`config.mk`:
```
export PLATFORM = asap7
export DESIGN_NAME = jzjpcc_fetch
export DESIGN_NICKNAME = d
export VERILOG_FILES = /design/src/rtl/jzjpcc_fetch.sv
export SDC_FILE = /design/constraint.sdc
export NUM_CORES = 1
export LEC_CHECK = 0
export CAP_MARGIN = 40
export CORE_UTILIZATION = 45
export CORNER = BC
export CTS_BUF_LIST = BUFx4_ASAP7_75t_R
export CTS_CLUSTER_DIAMETER = 20
export DETAILED_ROUTE_END_ITERATION = 8
export DONT_BUFFER_PORTS = 1
export PLACE_DENSITY = 0.63
export SLEW_MARGIN = 20
export SYNTH_ARGS = -nofsm -noshare
export SYNTH_HDL_FRONTEND = slang
export SYNTH_SLANG_ARGS = --single-unit
```
`constraint.sdc`:
```
# times in ps, capacitances in fF
create_clock -name clock -period 270 [get_ports clock]
set_input_delay 13.5 -clock clock [delete_from_list [all_inputs] [get_ports clock]]
set_output_delay 13.5 -clock clock [all_outputs]
set_load 1 [all_outputs]
```
`src/rtl/jzjpcc_fetch.sv`:
```
// Fetch stage of the jzjpcc pipeline: PC register, instruction memory address, decode-stage registers.
// Optional performance counters are enabled with `define JZJPCC_FETCH_COUNTERS_EN.
module jzjpcc_fetch #(
    parameter int unsigned PC_MAX_B = 15,
    parameter logic [31:0] RESET_PC = 32'h0
) (
    input  logic                clock,
    input  logic                reset,
    output logic [PC_MAX_B-2:0] instMemAddr,
    input  logic [29:0]         instMemData,
    input  logic                stall_fetch,
    input  logic                flush_decode,
    input  logic                pcCTWriteEnable,
    input  logic [PC_MAX_B-2:0] controlTransferNewPC,
    output logic [29:0]         instruction_decode,
`ifdef JZJPCC_FETCH_COUNTERS_EN
    output logic [PC_MAX_B-2:0] currentPC_decode,
    output logic [31:0]         fetchCount,
    output logic [31:0]         bubbleCount
`else
    output logic [PC_MAX_B-2:0] currentPC_decode
`endif
);

    localparam int unsigned PC_W = PC_MAX_B - 1;
    localparam logic [PC_W-1:0] RESET_WORD = RESET_PC[PC_MAX_B:2];
    localparam logic [29:0] NOP = 30'h0000004;

    logic [PC_W-1:0] pc;
    logic [PC_W-1:0] pc_next;
    logic            squash;

    // Next fetch address; also drives the memory so its registered output tracks pc.
    always_comb begin
        pc_next = pc + PC_W'(1);
        if (reset) begin
            pc_next = RESET_WORD;
        end else if (stall_fetch) begin
            pc_next = pc;
        end else if (pcCTWriteEnable) begin
            pc_next = controlTransferNewPC;
        end
    end

    assign instMemAddr = pc_next;
    assign squash      = flush_decode | pcCTWriteEnable;

    always_ff @(posedge clock) begin
        pc <= pc_next;
    end

    // Decode registers; the slot fetched alongside a redirect is on the wrong path.
    always_ff @(posedge clock) begin
        if (reset) begin
            instruction_decode <= NOP;
            currentPC_decode   <= RESET_WORD;
        end else if (!stall_fetch) begin
            instruction_decode <= squash ? NOP : instMemData;
            currentPC_decode   <= pc;
        end
    end

`ifdef JZJPCC_FETCH_COUNTERS_EN
    always_ff @(posedge clock) begin
        if (reset) begin
            fetchCount  <= 32'd0;
            bubbleCount <= 32'd0;
        end else if (!stall_fetch) begin
            if (squash) begin
                bubbleCount <= bubbleCount + 32'd1;
            end else begin
                fetchCount <= fetchCount + 32'd1;
            end
        end
    end
`endif

endmodule

```
# Yosys cells after proc, flatten, opt, wreduce, memory -nomap -nowiden
# Index checks and enable logic that the tools add are counted.
dict set report classes {
  muxes 4
  addsub 1
  bitwise 1
}
# cell count
set ops {}
lappend ops {{2-to-1 mux 14 bit} 3}
lappend ops {{2-to-1 mux 30 bit} 1}
lappend ops {{adder 14 x 1 -> 14 bit, second input constant} 1}
lappend ops {{bitwise OR 1 bit} 1}
dict set report word_totals {
  out_inout_bits 58
  input_bits 49
  regBits 58
  wordCells 9
}

# Depth between registers and ports, before layout
# Gate-level depths: netlist of run 1.
dict set report depth {
  word_depth 4
  mapped_depth 6
  mapped_depth_nobuf 4
}

# Worst setup path after synthesis of run 1
# No wires, ideal clock.
dict set report synth_path {
  path_kind {reg-to-output}
  from {register pc[0]}
  to {output instMemAddr[6]}
  arrival_ps 171.0
  slack_ps 85.5
  required_time_ps 256.5
  path_buffers 2
  path_stages_with_launch 7
  cell_sequence {DFFHQNx1 BUFx6f OR4x1 BUFx6f OR4x1 AO21x1 OA211x2}
}
dict set report synth_via {
  elab_chain_cells 4
}
# item line_no
set synth_lines {}
lappend synth_lines {{start, declared} 29} ;# logic [PC_W-1:0] pc;
lappend synth_lines {{start signal, assigned} 49} ;# pc <= pc_next;
lappend synth_lines {{adder 14 x 1 -> 14 bit} 35} ;# pc_next = pc + PC_W'(1);
lappend synth_lines {{2-to-1 mux 14 bit} 40} ;# end else if (pcCTWriteEnable) begin
lappend synth_lines {{2-to-1 mux 14 bit} 38} ;# end else if (stall_fetch) begin
lappend synth_lines {{2-to-1 mux 14 bit} 36} ;# if (reset) begin
lappend synth_lines {{end, declared} 9} ;# output logic [PC_MAX_B-2:0] instMemAddr,
# No other way between the ends.

# Worst setup path after layout of run 1
# Same ends and word-level chain as after synthesis.

==> impl_metrics.yaml, run 1 <==
status:
  outcome: "completed"
grt:
  m4_usage_pct: 4.54
  grt_use_m2_pct: 17.4
  gr-max-usage-layer: "M2"
  grt_pass1_vias: 2929
  grt_pass1_wl_microns: 1390
  grt_usage_pct: 8.16
  overflow: 0
  grt_max_degree: 71
  use_m3_pct: 15.0
detailed_routing:
  antenna_left: 0
  drtIter0Drc: 70
  drc: 0
  vias: 3077
  dr.pass1.iters: 2
  via_per_inst: 6.44
  avgRoutedWirePerCell_microns: 1.84
  wl_microns: 878
floorplanning:
  top_level_ports: 107
  num_rows: 34
  die_w_microns: 11.4
  dieArea_sq_um: 130
  core-area_sq_um: 86.3
  start_util_pct: 46.3
  fp.dieH_microns: 11.4
sta:
  finalSetupTns_ps: 0
  slew_violations: 0
  maxSlewHeadroom_pct: 60.9
  layout_setup_ws_ps: 12.0
  finalClockSkew_ps: 2.65
  finalHoldViolations: 0
  period_share_pct: 95.5
  fmax_mhz: 3880
  worstMarginPinSlew_ps: 125
  rsz0062_at_grt: "no"
  setup_violations: 0
  fin_crit_ps: 258
power_and_ir_drop:
  power_mw: 0.691
  p_leak_nw: 29.1
  power-per-cell-area_mw_per_mm2: 14100
  vdd_drop_max_v: 0.00334
job:
  cap_violations: 0
placement:
  dp_slack_ps: 62.5
  hpwl_microns: 548
  io_buffers: 0
  place_congestion: 0.534
synth:
  yosysTopAreaCellShare_pct: 42.3
  yosysWarnings: 1
  synth_area_leader_cell: "DFFHQNx1"
  synthesis.nets: 368
  synth_area_leaders: "DFFHQNx1, AO22x1, AND2x2"
  seq_area_frac_synth_pct: 42.3
  synthArstFlopShare_pct: 0
  ys_ff_latch: 58
  synthesis.area_sq_um: 39.9
  yosys.cell_types.count: 27
  syn_avg_cell_area_sq_um: 0.125
  netlist_instances: 319
  synthFlopType: "DFFHQNx1"
clock_network:
  cts_buffer_depth: 2
  cts_root_buffer: "BUFx4"
  clk_pin_slew_worst_paths_ps: 17
  numCtsBuffers: 9
  htreeDepth: 3
  clk_latency_ps: 46
  clock_sinks: 58
  tritoncts: "built"
finish:
  diodes: 0
  drive_gt1_share_pct: 43.7
  fin_nets: 454
  area_growth_pct: 22.9
setup_path:
  max_stage_delay_ps: 59
  arrival_ps: 244
  timing.rr.end: "pc[11]"
  slowest_stage: "DFFHQNx1"
  start_kind: "flop"
  cp_cell_sequence: "OR4x1 -> OR4x1 -> AO21x1 -> OA211x2"
  cp-end-kind: "primary output"
  startpoint: "pc[0]"
  r2r.worst_path.cells: 5
  worstPathRequired_ps: 257
  reg2reg_slack_ps: 51
  cp-endpoint: "instMemAddr[6]"
  r2r_start: "pc[0]"
  worstSetupPathType: "reg2out"
  cp_max_fo: 10
  path_common_cell: "OR4x1"
worst_hold_path:
  hp-class: "in2reg"
-- logic make-up after synthesis --
| group | count (synthesis) | synth area share (%) |
|---|---|---|
| compound gates | 87 | 25.9 |
| flops | 58 | 42.3 |
| simple gates | 86 | 19.8 |
| buf+inv | 88 | 11.9 |
-- timing repair --
action                                 4_1_cts  5_1_grt
hold buffers                                95        1
endpoints found under the hold margin       53        1
setup buffers                                0        0
resized for setup                            0        0
-- state kept, by name (all words and copies together) (netlist names) --
register            cells
currentPC_decode       14
instruction_decode     30
pc                     14
-- how the worst min path moves through the flow --
stage                    from               endpoint  slack, ps  cells past startpoint
6_report       instMemData[6]  instruction_decode[6]          2                      4
5_1_grt        instMemData[6]  instruction_decode[6]        0.2                      4
4_1_cts        instMemData[2]  instruction_decode[2]        0.1                      5
3_5_place_dp            reset                  pc[3]         12                      1
3_3_place_gp            reset                  pc[3]         12                      1
2_1_floorplan  instMemData[2]  instruction_decode[2]         26                      3
-- worst max-delay path, delay by kind of cell, from the launching register on --
kind | cells | cell delay (ps)
AND/OR/NAND/NOR | 2 | 91
flip-flops | 1 | 59
AO/OA/AOI/OAI | 2 | 46
-- layer usage --
layer,vias to the layer above,wire length (microns)
M1,1232,-
M2,1581,344
M3,200,378
M4,64,101
M5,0,53
M6,0,0
M7,-,0
-- through the flow --
| stage | instance area, sq um | std cells | util (%) | hold slack (ps) |
|---|---|---|---|---|
| floorplan | 39.9 | 319 | - | 26.3 |
| global placement | 40.2 | 365 | 46.7 | 12.1 |
| CTS | 48.7 | 476 | 56.5 | 0.136 |
| global route | 49.1 | 478 | 56.9 | 0.215 |
| finish | 49.1 | 478 | 56.9 | 2.42 |
| detailed placement | 40.2 | 365 | 46.7 | 12.4 |
-- power by group --
| part | internal, mW | switching (mW) |
|---|---|---|
| Sequential | 0.340 | 0.0106 |
| Combinational | 0.0552 | 0.0467 |
| Clock | 0.102 | 0.137 |
| Total | 0.496 | 0.194 |
-- cell type report --
class / count / area, sq um
clock inverter: 6 / 0.510
clock buffer: 10 / 1.02
multi-input combinational: 173 / 18.3
sequential: 58 / 16.9
inverter: 63 / 2.76
fill: 489 / 37.2
timing repair buffer: 100 / 7.64
tap: 68 / 1.98
-- synth_stat cells (3+ instances only) --
cell / number
OA21x2: 8
INVx1: 63
OR3x1: 5
OR4x1: 9
AOI21x1: 6
AND2x2: 33
DFFHQNx1: 58
NAND2x1: 24
AND4x1: 3
AO21x1: 14
AO32x1: 3
OA211x2: 16
NOR2x1: 4
AO22x1: 32
BUFx2: 22
OAI21x1: 3
-- placed cells by master, fill, tap and decap left out, types with 3 or more instances in the layout --
master / count
OR3x1: 5
DFFHQNx1: 58
OA211x2: 16
BUFx4: 10
INVx1: 63
NAND2x1: 24
AND2x2: 33
OAI21x1: 3
OR4x1: 9
AND4x1: 3
AO32x1: 3
AO21x1: 14
AO22x1: 32
OA21x2: 8
BUFx2: 96
NOR2x1: 4
AOI21x1: 6
Power figures use the tool's default switching activity.
==> run 2, diff against run 1 <==
- SETUP_SLACK_MARGIN: unset -> 15.0
==> run 2 against run 1 <==
Net effect:
- sequential cell count unchanged
- first-iteration DRC count is 4.3% lower
- design area is 0.77% higher
- hold slack better by 0.19 ps
- register-to-register slack better by 14 ps
- clock skew is 0.086 ps lower
- total power increased by 0.26%
- sequential power hardly changed
- combinational power is essentially flat
- critical path depth unchanged
- final cell count up 0.84%
- largest cell class unchanged
==> impl_metrics.yaml, run 2 (synthesized netlist as in run 1, its figures left out) <==
status:
  outcome: "completed"
floorplanning:
  num_rows: 34
  fp.dieH_microns: 11.4
  core-area_sq_um: 86.3
  dieArea_sq_um: 130
  start_util_pct: 46.3
  top_level_ports: 107
  die_w_microns: 11.4
finish:
  largest_reg_flops: 30
  diodes: 0
  largestRegisters: "instruction_decode: 30 flops, currentPC_decode: 14 flops, pc: 14 flops"
  fin_nets: 458
  top_register: "instruction_decode"
  finalCoreUtilization_pct: 57.4
  area_growth_pct: 23.8
  final_common_cell: "BUFx2"
  nFillCells: 486
  layout_common_cells: "BUFx2, INVx1, DFFHQNx1"
  drive_gt1_share_pct: 44.7
sta:
  slew_violations: 0
  layout_setup_ws_ps: 24.4
  period_share_pct: 90.9
  worstMarginPinSlew_ps: 126
  fin_crit_ps: 246
  maxSlewHeadroom_pct: 60.6
  finalSetupTns_ps: 0
  setup_violations: 0
  finalClockSkew_ps: 2.56
  rsz0062_at_grt: "no"
  finalHoldViolations: 0
  timing.hold.ws_ps: 2.61
  fmax_mhz: 4070
worst_hold_path:
  hp-class: "in2reg"
  worstHoldPathCells: 4
  holdPathEnd: "instruction_decode[27]"
  min_from: "instMemData[27]"
setup_path:
  worstPathRequired_ps: 257
  crit_family: "simple AND/OR/NAND/NOR gates"
  arrival_ps: 232
  start_kind: "flop"
  timing.rr.end: "pc[11]"
  cp_max_fo: 10
  cp-end-kind: "primary output"
  r2r.worst_path.cells: 5
  max_stage_delay_ps: 53
  r2r_start: "pc[1]"
  worstSetupPathType: "reg2out"
  cp_cell_sequence: "OR4x2 -> OR4x1 -> AO21x1 -> OA211x2"
  crit_buf_inv: 0
  slowest_stage: "DFFHQNx1"
  reg2reg_slack_ps: 65
detailed_routing:
  via_per_inst: 6.35
  vias: 3063
  avgRoutedWirePerCell_microns: 1.82
  antenna_left: 0
  wl_microns: 878
  drtIter0Drc: 67
  dr.pass1.iters: 4
  drc: 0
clock_network:
  numCtsBuffers: 9
  htreeDepth: 3
  cts_root_buffer: "BUFx4"
  clk_latency_ps: 46
  tritoncts: "built"
  clk_pin_slew_worst_paths_ps: 17
  cts_buffer_depth: 2
  clock_sinks: 58
power_and_ir_drop:
  p_leak_nw: 29.6
  seq_power_share_pct: 50.5
  vdd_drop_max_v: 0.00339
  power_switching_mw: 0.194
  power-per-cell-area_mw_per_mm2: 14000
  power.internal_mw: 0.499
  swShare_pct: 28.0
  combinationalPowerShare_pct: 15.2
  clockPowerShare_pct: 34.3
grt:
  overflow: 0
  grt_usage_pct: 8.16
  grt_pass1_wl_microns: 1390
  grt_pass1_vias: 2929
  grt_max_degree: 71
placement:
  io_buffers: 0
  place_congestion: 0.534
  hpwl_microns: 548
  dp_slack_ps: 62.5
job:
  cap_violations: 0
-- run 2: changes by cell type in the layout (fill, tap and decap cells not counted) --
cell,delta
BUFx3,+4
DFFHQNx1,-1
DFFHQNx2,+1
OR4x1,-1
OR4x2,+1
-- run 2: worst min-delay path, stage by stage --
cell    delay [ps]
BUFx2           10
AO22x1          13
BUFx2           12
AND2x2          12
-- run 2: power by group through the flow --
stage	sequential, mW	clock (mW)	combinational, mW
2_1_floorplan	0.359	0	0.0731
3_3_place_gp	0.362	0	0.0640
3_5_place_dp	0.362	0	0.0639
4_1_cts	0.351	0.242	0.101
5_1_grt	0.351	0.252	0.110
6_report	0.350	0.238	0.105
-- run 2: what timing repair did --
action,CTS,global route
resized for setup,1,1
setup buffers,0,4
setup endpoints to repair,2,5
hold buffers,95,1
endpoints found under the hold margin,53,1
-- run 2: through the flow --
| step | instance area [sq um] | instances | total power [mW] |
|---|---|---|---|
| after global routing | 49.5 | 482 | 0.713 |
| after global placement | 40.2 | 365 | 0.426 |
| final | 49.5 | 482 | 0.693 |
| after detailed placement | 40.2 | 365 | 0.426 |
| after CTS | 48.7 | 476 | 0.693 |
| after floorplan | 39.9 | 319 | 0.432 |
-- run 2: worst max-delay path by stage --
stage	slack (ps)	to	cells after the start	from
3_5_place_dp	62	instMemAddr[6]	4	pc[0]
5_1_grt	18	instMemAddr[6]	4	pc[1]
4_1_cts	16	instMemAddr[6]	4	pc[0]
2_1_floorplan	86	instMemAddr[6]	6	pc[0]
6_report	24	instMemAddr[6]	4	pc[1]
3_3_place_gp	65	instMemAddr[6]	4	pc[0]
-- run 2: area by class of cell --
cell class                 count  area, sq um  area share [%]
clock buffer                  10         1.02            2.06
inverter                      63         2.76            5.57
clock inverter                 6        0.510            1.03
sequential                    58         16.9            34.2
tap                           68         1.98            4.01
timing repair buffer         104         7.99            16.2
multi-input combinational    173         18.3            37.0
-- run 2: metal layers --
metal	vias up	routed length, microns	GRT usage [%]
M5	0	52	3.30
M7	-	0	0
M4	63	97	4.54
M1	1240	-	-
M3	197	382	15.0
M2	1563	345	17.4
M6	0	0	0
==> run 3, diff against run 2 <==
- CORE_UTILIZATION: 45 -> 60
- PLACE_DENSITY: 0.63 -> 0.79
==> run 3 against run 2 <==
Net effect:
- hold slack better by 0.52 ps
- clock power down 6%
- maximum frequency down 1.2%
- design area down 1.7%
- total power down 2.4%
- die area down 21%
- clock skew down 0.19 ps
- non-clock buffer count down 5
- critical path depth unchanged
- critical path type unchanged
- largest power group unchanged
==> impl_metrics.yaml, run 3 (synthesized netlist as in run 1, its figures left out) <==
clock_network:
  cts_buffer_depth: 2
  clock_sinks: 58
  cts_root_buffer: "BUFx4"
  htreeDepth: 3
  numCtsBuffers: 9
  clk_pin_slew_worst_paths_ps: 15
  postCtsSetupBuffers: 0
  clk_latency_ps: 45
  tritoncts: "built"
sta:
  worstMarginPinSlew_ps: 151
  finalSetupTns_ps: 0
  period_share_pct: 92.1
  setup_violations: 0
  maxSlewHeadroom_pct: 52.9
  finalHoldViolations: 0
  fmax_mhz: 4020
  layout_setup_ws_ps: 21.4
  finalClockSkew_ps: 2.37
  slew_violations: 0
  fin_crit_ps: 249
  rsz0062_at_grt: "no"
power_and_ir_drop:
  power_mw: 0.676
  combinationalPowerShare_pct: 15.2
  power-per-cell-area_mw_per_mm2: 13900
  vdd_drop_max_v: 0.00301
  power_switching_mw: 0.183
  seq_power_share_pct: 51.9
  clockPowerShare_pct: 32.9
  power.internal_mw: 0.493
  swShare_pct: 27.1
  p_leak_nw: 29.0
grt:
  overflow: 0
  grt_pass1_vias: 3004
  grt_max_degree: 72
  grt_usage_pct: 10.8
  grt_pass1_wl_microns: 1400
finish:
  layout_common_cells: "BUFx2, INVx1, DFFHQNx1"
  drive_gt1_share_pct: 44.0
  fin_nets: 453
  final_common_cell: "BUFx2"
  largestRegisters: "instruction_decode: 30 flops, currentPC_decode: 14 flops, pc: 14 flops"
  largest_reg_flops: 30
  area_growth_pct: 21.8
  diodes: 0
  top_register: "instruction_decode"
floorplanning:
  fp.dieH_microns: 10.2
  start_util_pct: 63.0
  num_rows: 29
  die_w_microns: 10.2
  top_level_ports: 107
  dieArea_sq_um: 103
  core-area_sq_um: 63.4
placement:
  place_congestion: 0.522
  dp_slack_ps: 64.9
  hpwl_microns: 531
  io_buffers: 0
detailed_routing:
  vias: 3199
  dr.pass1.iters: 3
  drc: 0
  avgRoutedWirePerCell_microns: 1.92
  via_per_inst: 6.85
  wl_m2_microns: 286
  dr_wl_m4_microns: 141
  wl_microns: 895
  antenna_left: 0
  m3WireLength_microns: 411
  drtIter0Drc: 75
setup_path:
  start_kind: "flop"
  arrival_ps: 235
  cp_max_fo: 10
  cp-end-kind: "primary output"
  worstPathRequired_ps: 257
  worstSetupPathType: "reg2out"
status:
  outcome: "completed"
job:
  cap_violations: 0
worst_hold_path:
  hp-class: "in2reg"
run 3: cell types whose count changed in the layout (fill, tap and decap cells not counted):
cell	delta
INVx5	-2
BUFx2	-1
INVx3	+1
INVx4	-1
INVx2	+2
BUFx3	-4
run 3: final timing paths:
path                    startpoint                    end  slack [ps]  depth (start not counted)
max                          pc[0]         instMemAddr[6]          21                          4
max reg2reg                  pc[0]                  pc[4]          62                          6
min                 instMemData[2]  instruction_decode[2]           3                          5
min reg2reg  instruction_decode[2]  instruction_decode[2]          49                          2
run 3: final cells by class:
class | count | area (sq um)
flip-flops and latches | 58 | 16.9
multi-input cells | 173 | 18.3
clock inverters | 6 | 0.408
fillers | 322 | 14.8
inverters | 63 | 2.76
repair buffers | 99 | 7.57
clock buffers | 10 | 1.02
well taps | 58 | 1.69
run 3: critical path, cell delays in order (launching register included):
cell,delay (ps)
DFFHQNx2,57
OR4x2,48
OR4x1,36
AO21x1,17
OA211x2,30
run 3: through the flow:
step / cell area (sq um) / util [%] / instances / hold slack, ps
finish: 48.7 / 76.7 / 467 / 3.13
global route: 48.7 / 76.7 / 467 / 1.51
CTS: 48.3 / 76.2 / 466 / 0.755
detailed placement: 39.9 / 63.0 / 355 / 11.4
global placement: 39.9 / 63.0 / 355 / 11.4
floorplan: 39.9 / - / 319 / 26.3
run 3: power by group through the flow:
stage	Sequential, mW	Combinational, mW	Clock [mW]
6_report	0.351	0.102	0.223
5_1_grt	0.352	0.107	0.234
4_1_cts	0.351	0.100	0.223
3_5_place_dp	0.362	0.0641	0
3_3_place_gp	0.361	0.0638	0
2_1_floorplan	0.359	0.0731	0
run 3: what timing repair did:
action,4_1_cts,5_1_grt
hold buffers,95,0
hold endpoints to repair,53,0
setup endpoints to repair,1,2
gates resized for setup,1,1
run 3: metal layers:
metal	GRT usage, %	part of all wire (%)
M2	22.5	32
M3	20.7	46
M4	5.32	16
M5	4.32	6.3
M6	0	0
M7	0	0
